Note: the PDK is modified. The flow below ran on ASAP7 with modified .lib files, in which the cells' delays, pin capacitances and power were randomly rescaled. The results are therefore not those of the original ASAP7. The other PDK files (.lef, .gds, wire RC) are unchanged.

$ cat config.mk
export PLATFORM = asap7
export DESIGN_NAME = hub75_row_driver
export DESIGN_NICKNAME = d
export VERILOG_FILES = /design/src/rtl/hub75_pkg.sv /design/src/rtl/hub75_phase_timer.sv /design/src/rtl/hub75_row_driver.sv
export SDC_FILE = /design/constraint.sdc
export NUM_CORES = 1
export LEC_CHECK = 0
export ABC_AREA = 0
export BUFFER_PORTS_ARGS = -buffer_cell BUFx2_ASAP7_75t_R
export CAP_MARGIN = 20
export CORE_MARGIN = 1
export CORE_UTILIZATION = 58
export CORNER = TC
export CTS_CLUSTER_SIZE = 25
export DETAILED_ROUTE_END_ITERATION = 12
export GPL_TIMING_DRIVEN = 0
export PLACE_DENSITY = 0.81
export SLEW_MARGIN = 10
export SYNTH_ARGS = -nofsm -noshare
export SYNTH_HDL_FRONTEND = slang
export SYNTH_SLANG_ARGS = --single-unit
export TC_NLDM_LIB_FILES = /design/modified/asap7sc7p5t_AO_RVT_TT_nldm_211120.lib /design/modified/asap7sc7p5t_INVBUF_RVT_TT_nldm_220122.lib /design/modified/asap7sc7p5t_OA_RVT_TT_nldm_211120.lib /design/modified/asap7sc7p5t_SIMPLE_RVT_TT_nldm_211120.lib /design/modified/asap7sc7p5t_SEQ_RVT_TT_nldm_220123.lib
$ cat constraint.sdc
# times in ps, capacitances in fF
create_clock -name clk -period 608 [get_ports clk]
set_clock_uncertainty 5 [all_clocks]
set_input_delay 60.8 -clock clk [delete_from_list [all_inputs] [get_ports clk]]
set_output_delay 60.8 -clock clk [all_outputs]
set_load 2 [all_outputs]
$ cat src/rtl/hub75_pkg.sv
// Shared types for the HUB75 row driver: FSM states, pixel word layout and helpers.
package hub75_pkg;

  localparam int unsigned PIX_W = 6;

  // Pixel word as presented on s_axi_data: {r1,g1,b1,r0,g0,b0}
  typedef struct packed {
    logic r1;
    logic g1;
    logic b1;
    logic r0;
    logic g0;
    logic b0;
  } pixel_t;

  typedef enum logic [2:0] {
    LOAD,
    SETUP,
    CLK_HIGH,
    BLANK,
    LATCH,
    DISPLAY
  } state_e;

  function automatic int unsigned max3(input int unsigned a, input int unsigned b,
                                       input int unsigned c);
    int unsigned m;
    m = (a > b) ? a : b;
    return (m > c) ? m : c;
  endfunction

endpackage

$ cat src/rtl/hub75_phase_timer.sv
// Loadable down-counter shared by all timed FSM phases; done while the count sits at zero.
module hub75_phase_timer #(
  parameter int unsigned CNT_W = 9
) (
  input  logic             clk,
  input  logic             areset,
  input  logic             load_i,
  input  logic [CNT_W-1:0] load_val_i,
  output logic             done_c_o
);

  logic [CNT_W-1:0] cnt_q, cnt_d;

  always_comb begin
    cnt_d = cnt_q;
    if (load_i) begin
      cnt_d = load_val_i;
    end else if (cnt_q != '0) begin
      cnt_d = cnt_q - CNT_W'(1);
    end
  end

  always_ff @(posedge clk or posedge areset) begin
    if (areset) begin
      cnt_q <= '0;
    end else begin
      cnt_q <= cnt_d;
    end
  end

  assign done_c_o = (cnt_q == '0);

endmodule

$ cat src/rtl/hub75_row_driver.sv
// HUB75 panel row driver: shifts COLUMNS pixel words per row, then blanks, latches and
// displays the row before moving on to the next row pair.
module hub75_row_driver
  import hub75_pkg::*;
#(
  parameter int unsigned COLUMNS    = 64,
  parameter int unsigned ROW_PAIRS  = 16,
  parameter int unsigned ADDR_W     = 4,
  parameter int unsigned CLK_DIV    = 1,
  parameter int unsigned LAT_CYCLES = 2,
  parameter int unsigned OE_CYCLES  = 256
) (
  input  logic              clk,
  input  logic              areset,
  input  logic              s_axi_valid,
  input  logic [PIX_W-1:0]  s_axi_data,
  output logic              s_axi_ready,
  output logic              hub_r0,
  output logic              hub_g0,
  output logic              hub_b0,
  output logic              hub_r1,
  output logic              hub_g1,
  output logic              hub_b1,
  output logic              hub_clk,
  output logic              hub_lat,
  output logic              hub_oe_n,
  output logic [ADDR_W-1:0] hub_addr,
  output logic              o_frame_done
);

  localparam int unsigned COL_W  = (COLUMNS > 1) ? $clog2(COLUMNS) : 1;
  localparam int unsigned PH_MAX = max3(CLK_DIV, LAT_CYCLES, OE_CYCLES);
  localparam int unsigned PH_W   = $clog2(PH_MAX + 1);

  state_e            state_q, state_d;
  logic [COL_W-1:0]  col_q, col_d;
  logic [ADDR_W-1:0] row_q, row_d;
  logic [ADDR_W-1:0] addr_q, addr_d;
  pixel_t            pix_q, pix_d;
  logic              ready_q, ready_d;
  logic              hclk_q, hclk_d;
  logic              lat_q, lat_d;
  logic              oe_n_q, oe_n_d;
  logic              fdone_q, fdone_d;

  logic              tmr_load_c;
  logic [PH_W-1:0]   tmr_val_c;
  logic              tmr_done_c;

  hub75_phase_timer #(
    .CNT_W(PH_W)
  ) u_timer (
    .clk       (clk),
    .areset    (areset),
    .load_i    (tmr_load_c),
    .load_val_i(tmr_val_c),
    .done_c_o  (tmr_done_c)
  );

  // Next-state and next-output logic; outputs are decoded from the next state so they
  // line up with the state they describe once registered.
  always_comb begin
    state_d    = state_q;
    col_d      = col_q;
    row_d      = row_q;
    pix_d      = pix_q;
    addr_d     = addr_q;
    fdone_d    = 1'b0;
    tmr_load_c = 1'b0;
    tmr_val_c  = '0;

    case (state_q)
      LOAD: begin
        if (s_axi_valid && ready_q) begin
          pix_d      = pixel_t'(s_axi_data);
          state_d    = SETUP;
          tmr_load_c = 1'b1;
          tmr_val_c  = PH_W'(CLK_DIV - 1);
        end
      end
      SETUP: begin
        if (tmr_done_c) begin
          state_d    = CLK_HIGH;
          tmr_load_c = 1'b1;
          tmr_val_c  = PH_W'(CLK_DIV - 1);
        end
      end
      CLK_HIGH: begin
        if (tmr_done_c) begin
          if (col_q == COL_W'(COLUMNS - 1)) begin
            col_d   = '0;
            state_d = BLANK;
          end else begin
            col_d   = col_q + COL_W'(1);
            state_d = LOAD;
          end
        end
      end
      BLANK: begin
        state_d    = LATCH;
        tmr_load_c = 1'b1;
        tmr_val_c  = PH_W'(LAT_CYCLES - 1);
      end
      LATCH: begin
        if (tmr_done_c) begin
          state_d    = DISPLAY;
          tmr_load_c = 1'b1;
          tmr_val_c  = PH_W'(OE_CYCLES - 1);
        end
      end
      DISPLAY: begin
        if (tmr_done_c) begin
          state_d = LOAD;
          if (row_q == ADDR_W'(ROW_PAIRS - 1)) begin
            row_d   = '0;
            fdone_d = 1'b1;
          end else begin
            row_d = row_q + ADDR_W'(1);
          end
        end
      end
      default: state_d = LOAD;
    endcase

    // Address changes on entry to BLANK so it is already settled while the panel is dark.
    if (state_d == BLANK) begin
      addr_d = row_q;
    end

    ready_d = (state_d == LOAD);
    hclk_d  = (state_d == CLK_HIGH);
    lat_d   = (state_d == LATCH);
    oe_n_d  = (state_d != DISPLAY);
  end

  always_ff @(posedge clk or posedge areset) begin
    if (areset) begin
      state_q <= LOAD;
      col_q   <= '0;
      row_q   <= '0;
      addr_q  <= '0;
      pix_q   <= '0;
      ready_q <= 1'b0;
      hclk_q  <= 1'b0;
      lat_q   <= 1'b0;
      oe_n_q  <= 1'b1;
      fdone_q <= 1'b0;
    end else begin
      state_q <= state_d;
      col_q   <= col_d;
      row_q   <= row_d;
      addr_q  <= addr_d;
      pix_q   <= pix_d;
      ready_q <= ready_d;
      hclk_q  <= hclk_d;
      lat_q   <= lat_d;
      oe_n_q  <= oe_n_d;
      fdone_q <= fdone_d;
    end
  end

  assign s_axi_ready  = ready_q;
  assign hub_r1       = pix_q.r1;
  assign hub_g1       = pix_q.g1;
  assign hub_b1       = pix_q.b1;
  assign hub_r0       = pix_q.r0;
  assign hub_g0       = pix_q.g0;
  assign hub_b0       = pix_q.b0;
  assign hub_clk      = hclk_q;
  assign hub_lat      = lat_q;
  assign hub_oe_n     = oe_n_q;
  assign hub_addr     = addr_q;
  assign o_frame_done = fdone_q;

endmodule

$ cat asap7_excerpts/config.mk
# Some lines of asap7/config.mk
# The design's config.mk overrides what is set with ?=.
export DONT_USE_CELLS          = *x1p*_ASAP7* *xp*_ASAP7*
export DONT_USE_CELLS          += SDF* ICG*
export IO_PLACER_H             ?= M4
export IO_PLACER_V             ?= M5
export PLACE_DENSITY ?= 0.60
export MIN_ROUTING_LAYER       ?= M2
export MIN_CLK_ROUTING_LAYER   ?= M4
export MAX_ROUTING_LAYER       ?= M7
$ cat asap7_excerpts/tech.lef
# Some lines of asap7/lef/asap7_tech_1x_201209.lef
LAYER M2
  TYPE ROUTING ;
  DIRECTION HORIZONTAL ;
  WIDTH 0.018 ;
  PITCH 0.045 0.036 ;
END M2
LAYER M3
  TYPE ROUTING ;
  DIRECTION VERTICAL ;
  PITCH 0.036 ;
  WIDTH 0.018 ;
END M3
LAYER M4
  TYPE ROUTING ;
  DIRECTION HORIZONTAL ;
  PITCH 0.048 ;
  WIDTH 0.024 ;
END M4
LAYER M5
  TYPE ROUTING ;
  DIRECTION VERTICAL ;
  PITCH 0.048 ;
  WIDTH 0.024 ;
END M5
LAYER M6
  TYPE ROUTING ;
  DIRECTION HORIZONTAL ;
  PITCH 0.064 ;
  WIDTH 0.032 ;
END M6
LAYER M7
  TYPE ROUTING ;
  DIRECTION VERTICAL ;
  PITCH 0.064 ;
  WIDTH 0.032 ;
  TYPE ROUTING ;
  DIRECTION VERTICAL ;
END M7
# Some lines of asap7/lef/asap7sc7p5t_28_R_1x_220121a.lef
SITE asap7sc7p5t
  CLASS CORE ;
  SIZE 0.054 BY 0.270 ;
END asap7sc7p5t
$ cat asap7_excerpts/setRC.tcl
# Some lines of asap7/setRC.tcl
# kohm/um and fF/um, for estimates until the routed wires are extracted.
set_layer_rc -layer M2 -resistance 4.62311E-02 -capacitance 1.84542E-01
set_layer_rc -layer M3 -resistance 3.63251E-02 -capacitance 1.53955E-01
set_layer_rc -layer M4 -resistance 2.03083E-02 -capacitance 1.89434E-01
set_layer_rc -layer M5 -resistance 1.93005E-02 -capacitance 1.71593E-01
set_layer_rc -layer M6 -resistance 1.18619E-02 -capacitance 1.76146E-01
set_layer_rc -layer M7 -resistance 1.25311E-02 -capacitance 1.47030E-01
set_wire_rc -signal -resistance 3.23151E-02 -capacitance 1.73323E-01
set_wire_rc -clock -resistance 5.13971E-02 -capacitance 1.44549E-01
$ cat asap7_excerpts/modified/cells.lib
/* Modified .lib (not the original ASAP7 values) */
/* Excerpt of the modified library that the flow read. It holds, for a selection of cell families,
   the type with the most instances after synthesis. Some cells of the worst setup path after layout
   are included. Some of that path's arcs have their delay table, with only the index points near
   the path's slews and loads. Further tables are examples, with their first few index points only.
   Units and nominal conditions, the same in each file, are given once. Other cells, attributes and
   tables are omitted. */
/* /design/modified/asap7sc7p5t_AO_RVT_TT_nldm_211120.lib (modified) */
library (asap7sc7p5t_AO_RVT_TT_nldm_211120) {
  delay_model : table_lookup;
  capacitive_load_unit (1,ff);
  leakage_power_unit : "1pW";
  time_unit : "1ps";
  voltage_unit : "1V";
  input_threshold_pct_fall : 50;
  input_threshold_pct_rise : 50;
  nom_voltage : 0.7;
  output_threshold_pct_fall : 50;
  output_threshold_pct_rise : 50;
  slew_lower_threshold_pct_fall : 10;
  slew_lower_threshold_pct_rise : 10;
  slew_upper_threshold_pct_fall : 90;
  slew_upper_threshold_pct_rise : 90;
  lu_table_template (delay_template_7x7_x1) {
    variable_1 : input_net_transition;
    variable_2 : total_output_net_capacitance;
  }
  cell (AO21x1_ASAP7_75t_R) {
    area : 0.08748;
    leakage_power () {
      value : 69.1598;
    }
    pin (Y) {
      direction : output;
      function : "(A1 * A2) + (B)";
      timing () {
        related_pin : "A1";
        timing_sense : positive_unate;
        timing_type : combinational;
        cell_rise (delay_template_7x7_x1) {
          index_1 ("5, 10");
          index_2 ("0.72, 1.44");
          values ( \
            "20.0259, 23.9565", \
            "21.3566, 25.2852" \
          );
        }
      }
    }
    pin (A1) {
      direction : input;
      capacitance : 0.67279;
    }
    pin (A2) {
      direction : input;
      capacitance : 0.689724;
    }
    pin (B) {
      direction : input;
      capacitance : 0.690592;
    }
  }
}
/* /design/modified/asap7sc7p5t_INVBUF_RVT_TT_nldm_220122.lib (modified) */
library (asap7sc7p5t_INVBUF_RVT_TT_nldm_211120) {
  lu_table_template (delay_template_7x7_x1) {
    variable_1 : input_net_transition;
    variable_2 : total_output_net_capacitance;
  }
  cell (BUFx3_ASAP7_75t_R) {
    area : 0.08748;
    leakage_power () {
      value : 94.1326;
    }
    pin (Y) {
      direction : output;
      function : "A";
      timing () {
        related_pin : "A";
        timing_sense : positive_unate;
        timing_type : combinational;
        cell_rise (delay_template_7x7_x1) {
          index_1 ("5, 10, 20");
          index_2 ("1.44, 2.88, 5.76");
          values ( \
            "26.3777, 30.518, 37.7786", \
            "29.4258, 33.5453, 40.8015", \
            "35.0868, 39.1654, 46.3729" \
          );
        }
      }
    }
    pin (A) {
      direction : input;
      capacitance : 0.742916;
    }
  }
  cell (INVx1_ASAP7_75t_R) {
    area : 0.04374;
    leakage_power () {
      value : 31.2069;
    }
    pin (Y) {
      direction : output;
      function : "!A";
      timing () {
        related_pin : "A";
        timing_sense : negative_unate;
        timing_type : combinational;
        cell_rise (delay_template_7x7_x1) {
          index_1 ("5, 10, 20");
          index_2 ("0.72, 1.44");
          values ( \
            "11.7422, 16.7301", \
            "14.7889, 19.747", \
            "19.7084, 25.9566" \
          );
        }
      }
    }
    pin (A) {
      direction : input;
      capacitance : 0.750113;
    }
  }
}
/* /design/modified/asap7sc7p5t_OA_RVT_TT_nldm_211120.lib (modified) */
library (asap7sc7p5t_OA_RVT_TT_nldm_211120) {
  lu_table_template (delay_template_7x7_x1) {
    variable_1 : input_net_transition;
    variable_2 : total_output_net_capacitance;
  }
  power_lut_template (power_template_7x7_x1) {
    variable_1 : input_transition_time;
    variable_2 : total_output_net_capacitance;
  }
  cell (OA21x2_ASAP7_75t_R) {
    area : 0.10206;
    leakage_power () {
      value : 138.701;
    }
    pin (Y) {
      direction : output;
      function : "(A1 * B) + (A2 * B)";
      timing () {
        related_pin : "A1";
        timing_sense : positive_unate;
        timing_type : combinational;
        cell_rise (delay_template_7x7_x1) {
          index_1 ("5, 10");
          index_2 ("1.44, 2.88, 5.76");
          values ( \
            "25.8729, 30.3966, 38.2482", \
            "27.7385, 32.2591, 40.101" \
          );
        }
      }
      internal_power () {
        related_pin : "B";
        when : "(!A1 * A2)";
        rise_power (power_template_7x7_x1) {
          index_1 ("5, 10");
          index_2 ("1.44, 2.88, 5.76");
          values ( \
            "0.238568, 0.250097, 0.261794", \
            "0.233482, 0.244664, 0.256659" \
          );
        }
      }
    }
    pin (A1) {
      direction : input;
      capacitance : 0.643433;
    }
    pin (A2) {
      direction : input;
      capacitance : 0.678474;
    }
    pin (B) {
      direction : input;
      capacitance : 0.664279;
    }
  }
}
/* /design/modified/asap7sc7p5t_SIMPLE_RVT_TT_nldm_211120.lib (modified) */
library (asap7sc7p5t_SIMPLE_RVT_TT_nldm_211120) {
  lu_table_template (delay_template_7x7_x1) {
    variable_1 : input_net_transition;
    variable_2 : total_output_net_capacitance;
  }
  power_lut_template (power_template_7x7_x1) {
    variable_1 : input_transition_time;
    variable_2 : total_output_net_capacitance;
  }
  cell (AND3x1_ASAP7_75t_R) {
    area : 0.08748;
    leakage_power () {
      value : 71.5396;
    }
    pin (Y) {
      direction : output;
      function : "(A * B * C)";
      timing () {
        related_pin : "A";
        timing_sense : positive_unate;
        timing_type : combinational;
        cell_rise (delay_template_7x7_x1) {
          index_1 ("5, 10, 20");
          index_2 ("0.72, 1.44, 2.88");
          values ( \
            "28.9122, 33.905, 42.4435", \
            "30.6227, 35.6779, 44.1184", \
            "34.4059, 39.3158, 47.8394" \
          );
        }
      }
    }
    pin (A) {
      direction : input;
      capacitance : 0.754886;
    }
    pin (B) {
      direction : input;
      capacitance : 0.707859;
    }
    pin (C) {
      direction : input;
      capacitance : 0.706931;
    }
  }
  cell (NAND2x1_ASAP7_75t_R) {
    area : 0.08748;
    leakage_power () {
      value : 35.5818;
    }
    pin (Y) {
      direction : output;
      function : "(!A) + (!B)";
      timing () {
        related_pin : "A";
        timing_sense : negative_unate;
        timing_type : combinational;
        cell_rise (delay_template_7x7_x1) {
          index_1 ("5, 10");
          index_2 ("0.72, 1.44, 2.88");
          values ( \
            "20.3391, 26.1489, 37.4807", \
            "23.7013, 29.7018, 40.9958" \
          );
        }
      }
    }
    pin (A) {
      direction : input;
      capacitance : 1.0991;
    }
    pin (B) {
      direction : input;
      capacitance : 1.09927;
    }
  }
  cell (NOR2x1_ASAP7_75t_R) {
    area : 0.08748;
    leakage_power () {
      value : 69.7534;
    }
    pin (Y) {
      direction : output;
      function : "(!A * !B)";
    }
    pin (A) {
      direction : input;
      capacitance : 1.20163;
    }
    pin (B) {
      direction : input;
      capacitance : 1.22062;
    }
  }
  cell (NOR2x2_ASAP7_75t_R) {
    area : 0.1458;
    pin (Y) {
      direction : output;
      function : "(!A * !B)";
      timing () {
        related_pin : "B";
        timing_sense : negative_unate;
        timing_type : combinational;
        cell_rise (delay_template_7x7_x1) {
          index_1 ("80, 160, 320");
          index_2 ("2.88, 5.76, 11.52");
          values ( \
            "51.4709, 71.1375, 100.961", \
            "66.1918, 92.3424, 132.72", \
            "84.1461, 119.369, 173.682" \
          );
        }
      }
    }
    pin (A) {
      direction : input;
      capacitance : 2.31695;
    }
    pin (B) {
      direction : input;
      capacitance : 2.461;
    }
  }
  cell (OR2x6_ASAP7_75t_R) {
    area : 0.17496;
    pin (Y) {
      direction : output;
      function : "(A) + (B)";
      timing () {
        related_pin : "A";
        timing_sense : positive_unate;
        timing_type : combinational;
        cell_rise (delay_template_7x7_x1) {
          index_1 ("80, 160");
          index_2 ("2.88, 5.76");
          values ( \
            "75.5417, 81.0837", \
            "98.3142, 104.424" \
          );
        }
      }
    }
    pin (A) {
      direction : input;
      capacitance : 1.49464;
    }
    pin (B) {
      direction : input;
      capacitance : 1.47429;
    }
  }
  cell (OR3x1_ASAP7_75t_R) {
    area : 0.08748;
    leakage_power () {
      value : 74.0899;
    }
    pin (Y) {
      direction : output;
      function : "(A) + (B) + (C)";
    }
    pin (A) {
      direction : input;
      capacitance : 0.869518;
    }
    pin (B) {
      direction : input;
      capacitance : 0.813001;
    }
    pin (C) {
      direction : input;
      capacitance : 0.813422;
    }
  }
  cell (OR5x2_ASAP7_75t_R) {
    area : 0.13122;
    pin (Y) {
      direction : output;
      function : "(A) + (B) + (C) + (D) + (E)";
      timing () {
        related_pin : "E";
        timing_sense : positive_unate;
        timing_type : combinational;
        cell_fall (delay_template_7x7_x1) {
          index_1 ("10, 20, 40");
          index_2 ("5.76, 11.52, 23.04");
          values ( \
            "135.439, 160.387, 202.343", \
            "139.068, 164.067, 205.999", \
            "145.238, 170.239, 212.192" \
          );
        }
      }
    }
    pin (A) {
      direction : input;
      capacitance : 0.760144;
    }
    pin (B) {
      direction : input;
      capacitance : 0.690133;
    }
    pin (C) {
      direction : input;
      capacitance : 0.687422;
    }
    pin (D) {
      direction : input;
      capacitance : 0.689653;
    }
    pin (E) {
      direction : input;
      capacitance : 0.744104;
    }
  }
  cell (TIEHIx1_ASAP7_75t_R) {
    area : 0.04374;
    leakage_power () {
      value : 0.57871;
    }
    pin (H) {
      direction : output;
      function : "1";
    }
  }
  cell (XOR2x2_ASAP7_75t_R) {
    area : 0.16038;
    leakage_power () {
      value : 153.149;
    }
    pin (Y) {
      direction : output;
      function : "(A * !B) + (!A * B)";
      timing () {
        related_pin : "A";
        timing_sense : positive_unate;
        timing_type : combinational;
        when : "!B";
        cell_rise (delay_template_7x7_x1) {
          index_1 ("5, 10");
          index_2 ("1.44, 2.88");
          values ( \
            "37.6276, 44.0091", \
            "39.5981, 45.9752" \
          );
        }
      }
      internal_power () {
        related_pin : "B";
        when : "!A";
        rise_power (power_template_7x7_x1) {
          index_1 ("5, 10");
          index_2 ("1.44, 2.88");
          values ( \
            "0.176273, 0.181785", \
            "0.173778, 0.179595" \
          );
        }
      }
    }
    pin (A) {
      direction : input;
      capacitance : 0.948462;
    }
    pin (B) {
      direction : input;
      capacitance : 1.00119;
    }
  }
}
/* /design/modified/asap7sc7p5t_SEQ_RVT_TT_nldm_220123.lib (modified) */
library (asap7sc7p5t_SEQ_RVT_TT_nldm_220123) {
  lu_table_template (delay_template_7x7) {
    variable_1 : input_net_transition;
    variable_2 : total_output_net_capacitance;
  }
  power_lut_template (passive_power_template_7x1) {
    variable_1 : input_transition_time;
  }
  cell (DFFASRHQNx1_ASAP7_75t_R) {
    area : 0.37908;
    leakage_power () {
      value : 121.193;
    }
    pin (QN) {
      direction : output;
      function : "IQN";
      timing () {
        related_pin : "CLK";
        timing_sense : non_unate;
        timing_type : rising_edge;
        cell_fall (delay_template_7x7) {
          index_1 ("40, 80, 160");
          index_2 ("5.76, 11.52, 23.04");
          values ( \
            "114.262, 141.308, 189.737", \
            "124.542, 151.593, 200.035", \
            "138.555, 165.583, 214.034" \
          );
        }
      }
    }
    pin (CLK) {
      direction : input;
      capacitance : 0.592511;
      internal_power () {
        when : "(!D * !RESETN * !SETN * !QN)";
        rise_power (passive_power_template_7x1) {
          index_1 ("5, 10");
          values ( \
            "0.296386, 0.29316" \
          );
        }
      }
    }
    pin (D) {
      direction : input;
      capacitance : 0.718949;
    }
    pin (RESETN) {
      direction : input;
      capacitance : 0.946931;
    }
    pin (SETN) {
      direction : input;
      capacitance : 1.3817;
    }
    ff (IQN,IQNN) {
      clear : "!SETN";
      clocked_on : "CLK";
      next_state : "!D";
      preset : "!RESETN";
    }
  }
}
# results with the modified .lib
[The excerpt's cells in the synthesized netlist]
Cells by type
  DFFASRHQNx1: number 37, area 14.026 um2
  INVx1: number 19, area 0.831 um2
  OA21x2: number 11, area 1.123 um2
  NAND2x1: number 10, area 0.875 um2
  AO21x1: number 9, area 0.787 um2
  XOR2x2: number 8, area 1.283 um2
  AND3x1: number 8, area 0.700 um2
  OR3x1: number 7, area 0.612 um2
  BUFx3: number 5, area 0.437 um2
  NOR2x1: number 2, area 0.175 um2
  OR2x6: number 1, area 0.175 um2
  NOR2x2: number 1, area 0.146 um2
  OR5x2: number 1, area 0.131 um2
  TIEHIx1: number 1, area 0.044 um2
  types not in the excerpt (16): number 46, area 5.263 um2
  total: number 166, area 26.608 um2

[Worst setup path after layout, arc by arc]
Extracted parasitics: loads include the wires, and delays are computed at the effective capacitance, not at the whole load.
Start of the path
  kind: reg-to-reg
  launch clock arrival: 101.9 ps
Arcs
  DFFASRHQNx1: timing arc CLK to QN, edge in and out rise to fall, input wire delay 0.0 ps, input transition 65.4 ps, load capacitance 6.16 fF, arc delay 122.4 ps, output arrival 224.3 ps
  OR5x1: timing arc B to Y, edge in and out fall to fall, input wire delay 0.2 ps, input transition 75.8 ps, load capacitance 0.82 fF, arc delay 107.0 ps, output arrival 331.6 ps
  OR5x2: timing arc E to Y, edge in and out fall to fall, input wire delay 0.1 ps, input transition 34.1 ps, load capacitance 7.18 fF, arc delay 148.9 ps, output arrival 480.5 ps
  NOR2x2: timing arc B to Y, edge in and out fall to rise, input wire delay 1.4 ps, input transition 82.0 ps, load capacitance 7.17 fF, arc delay 78.7 ps, output arrival 560.5 ps
  OR2x6: timing arc A to Y, edge in and out rise to rise, input wire delay 0.6 ps, input transition 102.2 ps, load capacitance 0.82 fF, arc delay 77.8 ps, output arrival 638.9 ps
At the end point
  arrival: 638.9 ps
  required time: 682.5 ps
  slack: 43.5 ps

# results with the modified .lib
==> qor.txt <==
Status = finished clean
Crit path from = col_q[1]$_DFFE_PP0P_
Die Ht = 8.77 um
Leak = 12.4 nW
Pwr dens = 9350 mW/mm^2
PnR worst setup slack = 43.5 ps
CP max FO = 6
Hold/Removal Path Class = in -> reg
M4 WL = 46 um
Top delay family on crit path = simple AND/OR/NAND/NOR gates
Max Clk Rate = 1770 MHz
Layout Nets = 253
Slew Limit Headroom = 57.2%
Critical path buffer and inverter count = 0
Row count = 24
Flops & latches, synth = 37
GRT Util Overall = 7.67%
Post-CTS setup buffer count = 0
Ordered list of cells on the worst path = OR5x1 > OR5x2 > NOR2x2 > OR2x6
Post-synthesis compound-gate area fraction = 13.9%
Clock transition at path regs = 71 ps
Critical Path Stages = 4
Die width = 8.77 um
Die area = 77.0 um^2
Crit-path max cell delay = 149 ps
Register area share after synthesis = 52.7%
Final Wtd Congestion = 0.520
CP endpoint = state_q[1]$_DFF_PP0_
Crit-path slowest cell = OR5x2
Synthesized area = 26.6 um^2
VDD IR-drop max = 2.16 mV
DRC = 0
Via count = 1790
Initial core utilization = 61.3%
R2R Path Start = col_q[1]$_DFFE_PP0P_
Final Hold Vio Count = 0
Final min period = 564 ps
Clk Latency, worst-skew pair = 105 ps
DP Cell Count = 274
Final setup violation count = 0
Share of layout cells above drive strength 1 = 37.1%
Dpl ws = 53.2 ps
Max cap viols = 0
Diode count = 0
Antenna-violating nets left = 0
Max Slew Vio Count = 0
CTS Buffer Depth = 2
Filler cells = 228
R2R setup slack = 44 ps
DRT Wirelength = 459 um
M2 WL = 160 um
Unrepaired setup endpoints after global routing = no
Largest net degree at the start of global routing = 21
DP HPWL = 344 um
WHS = 4.40 ps
Detailed Routing Iterations Pass 1 = 2
Num CTS Buffers = 5
Core Box Area = 43.4 um^2
DR iter-0 viols = 4
Post-CTS Hold Fix Bufs = 7
Post-cts resize count = 0
Period utilization = 92.8%
Clock net sink count = 37
Via density = 6.11
R2r endpoint = state_q[1]$_DFF_PP0_
Number of I/O pins = 24
Clk root buf = BUFx2
Grt ovf = 0
Layout Area Growth over Synthesis = 23.7%
Fin cells = 293
Htree depth = 2
Adder-cell share of the synthesized area = 0%
WL/cell = 1.57 um
WP data required = 682 ps
Syn avg cell area = 0.160 um^2
Routed length on M3 = 240 um
CTS tree = done
R2R depth = 4
Worst EP arrival = 639 ps
Main combinational cell family by area after synthesis = simple AND/OR/NAND/NOR gates
Post-synthesis xor/xnor area fraction = 7.23%
Post-synthesis simple-gate area fraction = 19.7%
DR top layer = M5
First-pass GRT wire length = 758 um
Warnings from Yosys = 1
Critical Path Start Type = register
Unique masters post-synth = 30
Worst-Margin Slew = 137 ps
Setup TNS = 0 ps
Synth Instances = 166
Crit path kind = reg -> reg
Vias in the first global route = 1740
Total power draw = 308 uW
Crit. End Element = register
# port buffers = 23
kinds of logic (layout without fill, tap and decap cells):
kind of cell    count (synthesis)  in the layout
other cells                     1             37
xor+xnor                       12             12
flops                          37             37
simple gates                   52             52
buf+inv                        29             72
compound gates                 35             35
how the worst min path moves through the flow:
stage,end,startpoint,cells past startpoint
floorplan,hub_b0$_DFFE_PP0P_,s_axi_data[0],1
global placement,hub_addr[2]$_DFFE_PP0P_,row_q[2]$_DFFE_PP0P_,1
detailed placement,hub_addr[2]$_DFFE_PP0P_,row_q[2]$_DFFE_PP0P_,1
CTS,hub_g1$_DFFE_PP0P_,s_axi_data[4],3
global route,hub_r1$_DFFE_PP0P_,s_axi_data[5],3
finish,hub_b0$_DFFE_PP0P_,s_axi_data[0],3
final cells by class:
cell class                      instances  area [um^2]  share of cell area (%)
Buffer                                  7        0.671                    2.04
Clock inverter                          2        0.117                   0.354
Inverter                               22         1.04                    3.15
Sequential cell                        37         14.0                    42.6
Clock buffer                            6        0.437                    1.33
Timing Repair Buffer                   35         2.74                    8.33
Multi-Input combinational cell         99         10.9                    33.0
Tie cell                               37         1.62                    4.92
Tap cell                               48         1.40                    4.25
metal layers:
metal | up-vias | global-route usage [%]
M2 | 999 | 15.7
M1 | 675 | -
M6 | 0 | 0
M3 | 101 | 16.2
M4 | 15 | 3.16
M7 | - | 0
M5 | 0 | 2.41
metrics by stage:
step | cell area, um^2 | util (%)
floorplan | 28.2 | -
global placement | 31.3 | 72.0
detailed placement | 31.6 | 72.7
CTS | 32.6 | 75.2
global route | 32.9 | 75.8
finish | 32.9 | 75.8
worst register-to-register path: cells and delay by family, from the launching register on:
| family | cells | stage delay, ps |
|---|---|---|
| AND/OR/NAND/NOR | 4 | 415 |
| flip-flops | 1 | 122 |
placed cells by master, fill, tap and decap left out, types with 5 or more instances in the layout:
cell | netlist | final
BUFx2 | 0 | 40
DFFASRHQNx1 | 37 | 37
AND2x2 | 6 | 6
AO21x1 | 9 | 9
NAND2x1 | 10 | 10
BUFx3 | 5 | 5
AOI21x1 | 8 | 8
OR3x1 | 7 | 7
XOR2x2 | 8 | 8
TIEHIx1 | 1 | 37
OA21x2 | 11 | 11
AND3x1 | 8 | 8
INVx2 | 3 | 5
INVx1 | 19 | 18
OR4x1 | 5 | 5
flip-flops by register name, summed over array words and instances, names as in the netlist:
register / cells
hub_r1: 1
s_axi_ready: 1
hub_clk: 1
o_frame_done: 1
hub_lat: 1
col_q: 6
hub_b0: 1
hub_addr: 4
state_q: 3
hub_g1: 1
u_timer.cnt_q: 9
hub_r0: 1
hub_oe_n: 1
hub_g0: 1
row_q: 4
hub_b1: 1
synthesized netlist by cell type:
master	number	area share, %
OR2x6	1	0.66
OR3x1	7	2.3
AOI21x1	8	3.5
XNOR2x2	4	2.4
OA22x2	1	0.55
NAND2x1	10	3.3
NOR2x2	1	0.55
OA211x2	1	0.44
AND5x1	1	0.44
OR5x2	1	0.49
XOR2x2	8	4.8
INVx1	19	3.1
OA21x2	11	4.2
AND4x1	3	1.2
AO21x1	9	3.0
BUFx3	5	1.6
AND5x2	1	1.1
OAI21x1	4	1.8
INVx2	3	0.66
BUFx4f	2	0.88
TIEHIx1	1	0.16
OR4x1	5	1.9
NOR2x1	2	0.66
OR2x2	2	0.66
DFFASRHQNx1	37	53
NAND3x1	1	0.60
OR5x1	3	1.3
AND3x1	8	2.6
AND2x2	6	2.0
AO32x1	1	0.44
where the power goes:
| group | internal, mW | leakage, nW | total, mW | switching [mW] |
|---|---|---|---|---|
| logic | 0.0726 | 9.64 | 0.148 | 0.0758 |
| registers | 0.0984 | 2.50 | 0.120 | 0.0219 |
| clock network | 0.0112 | 0.251 | 0.0389 | 0.0277 |
Note: power is estimated with default switching activity, not from simulation.
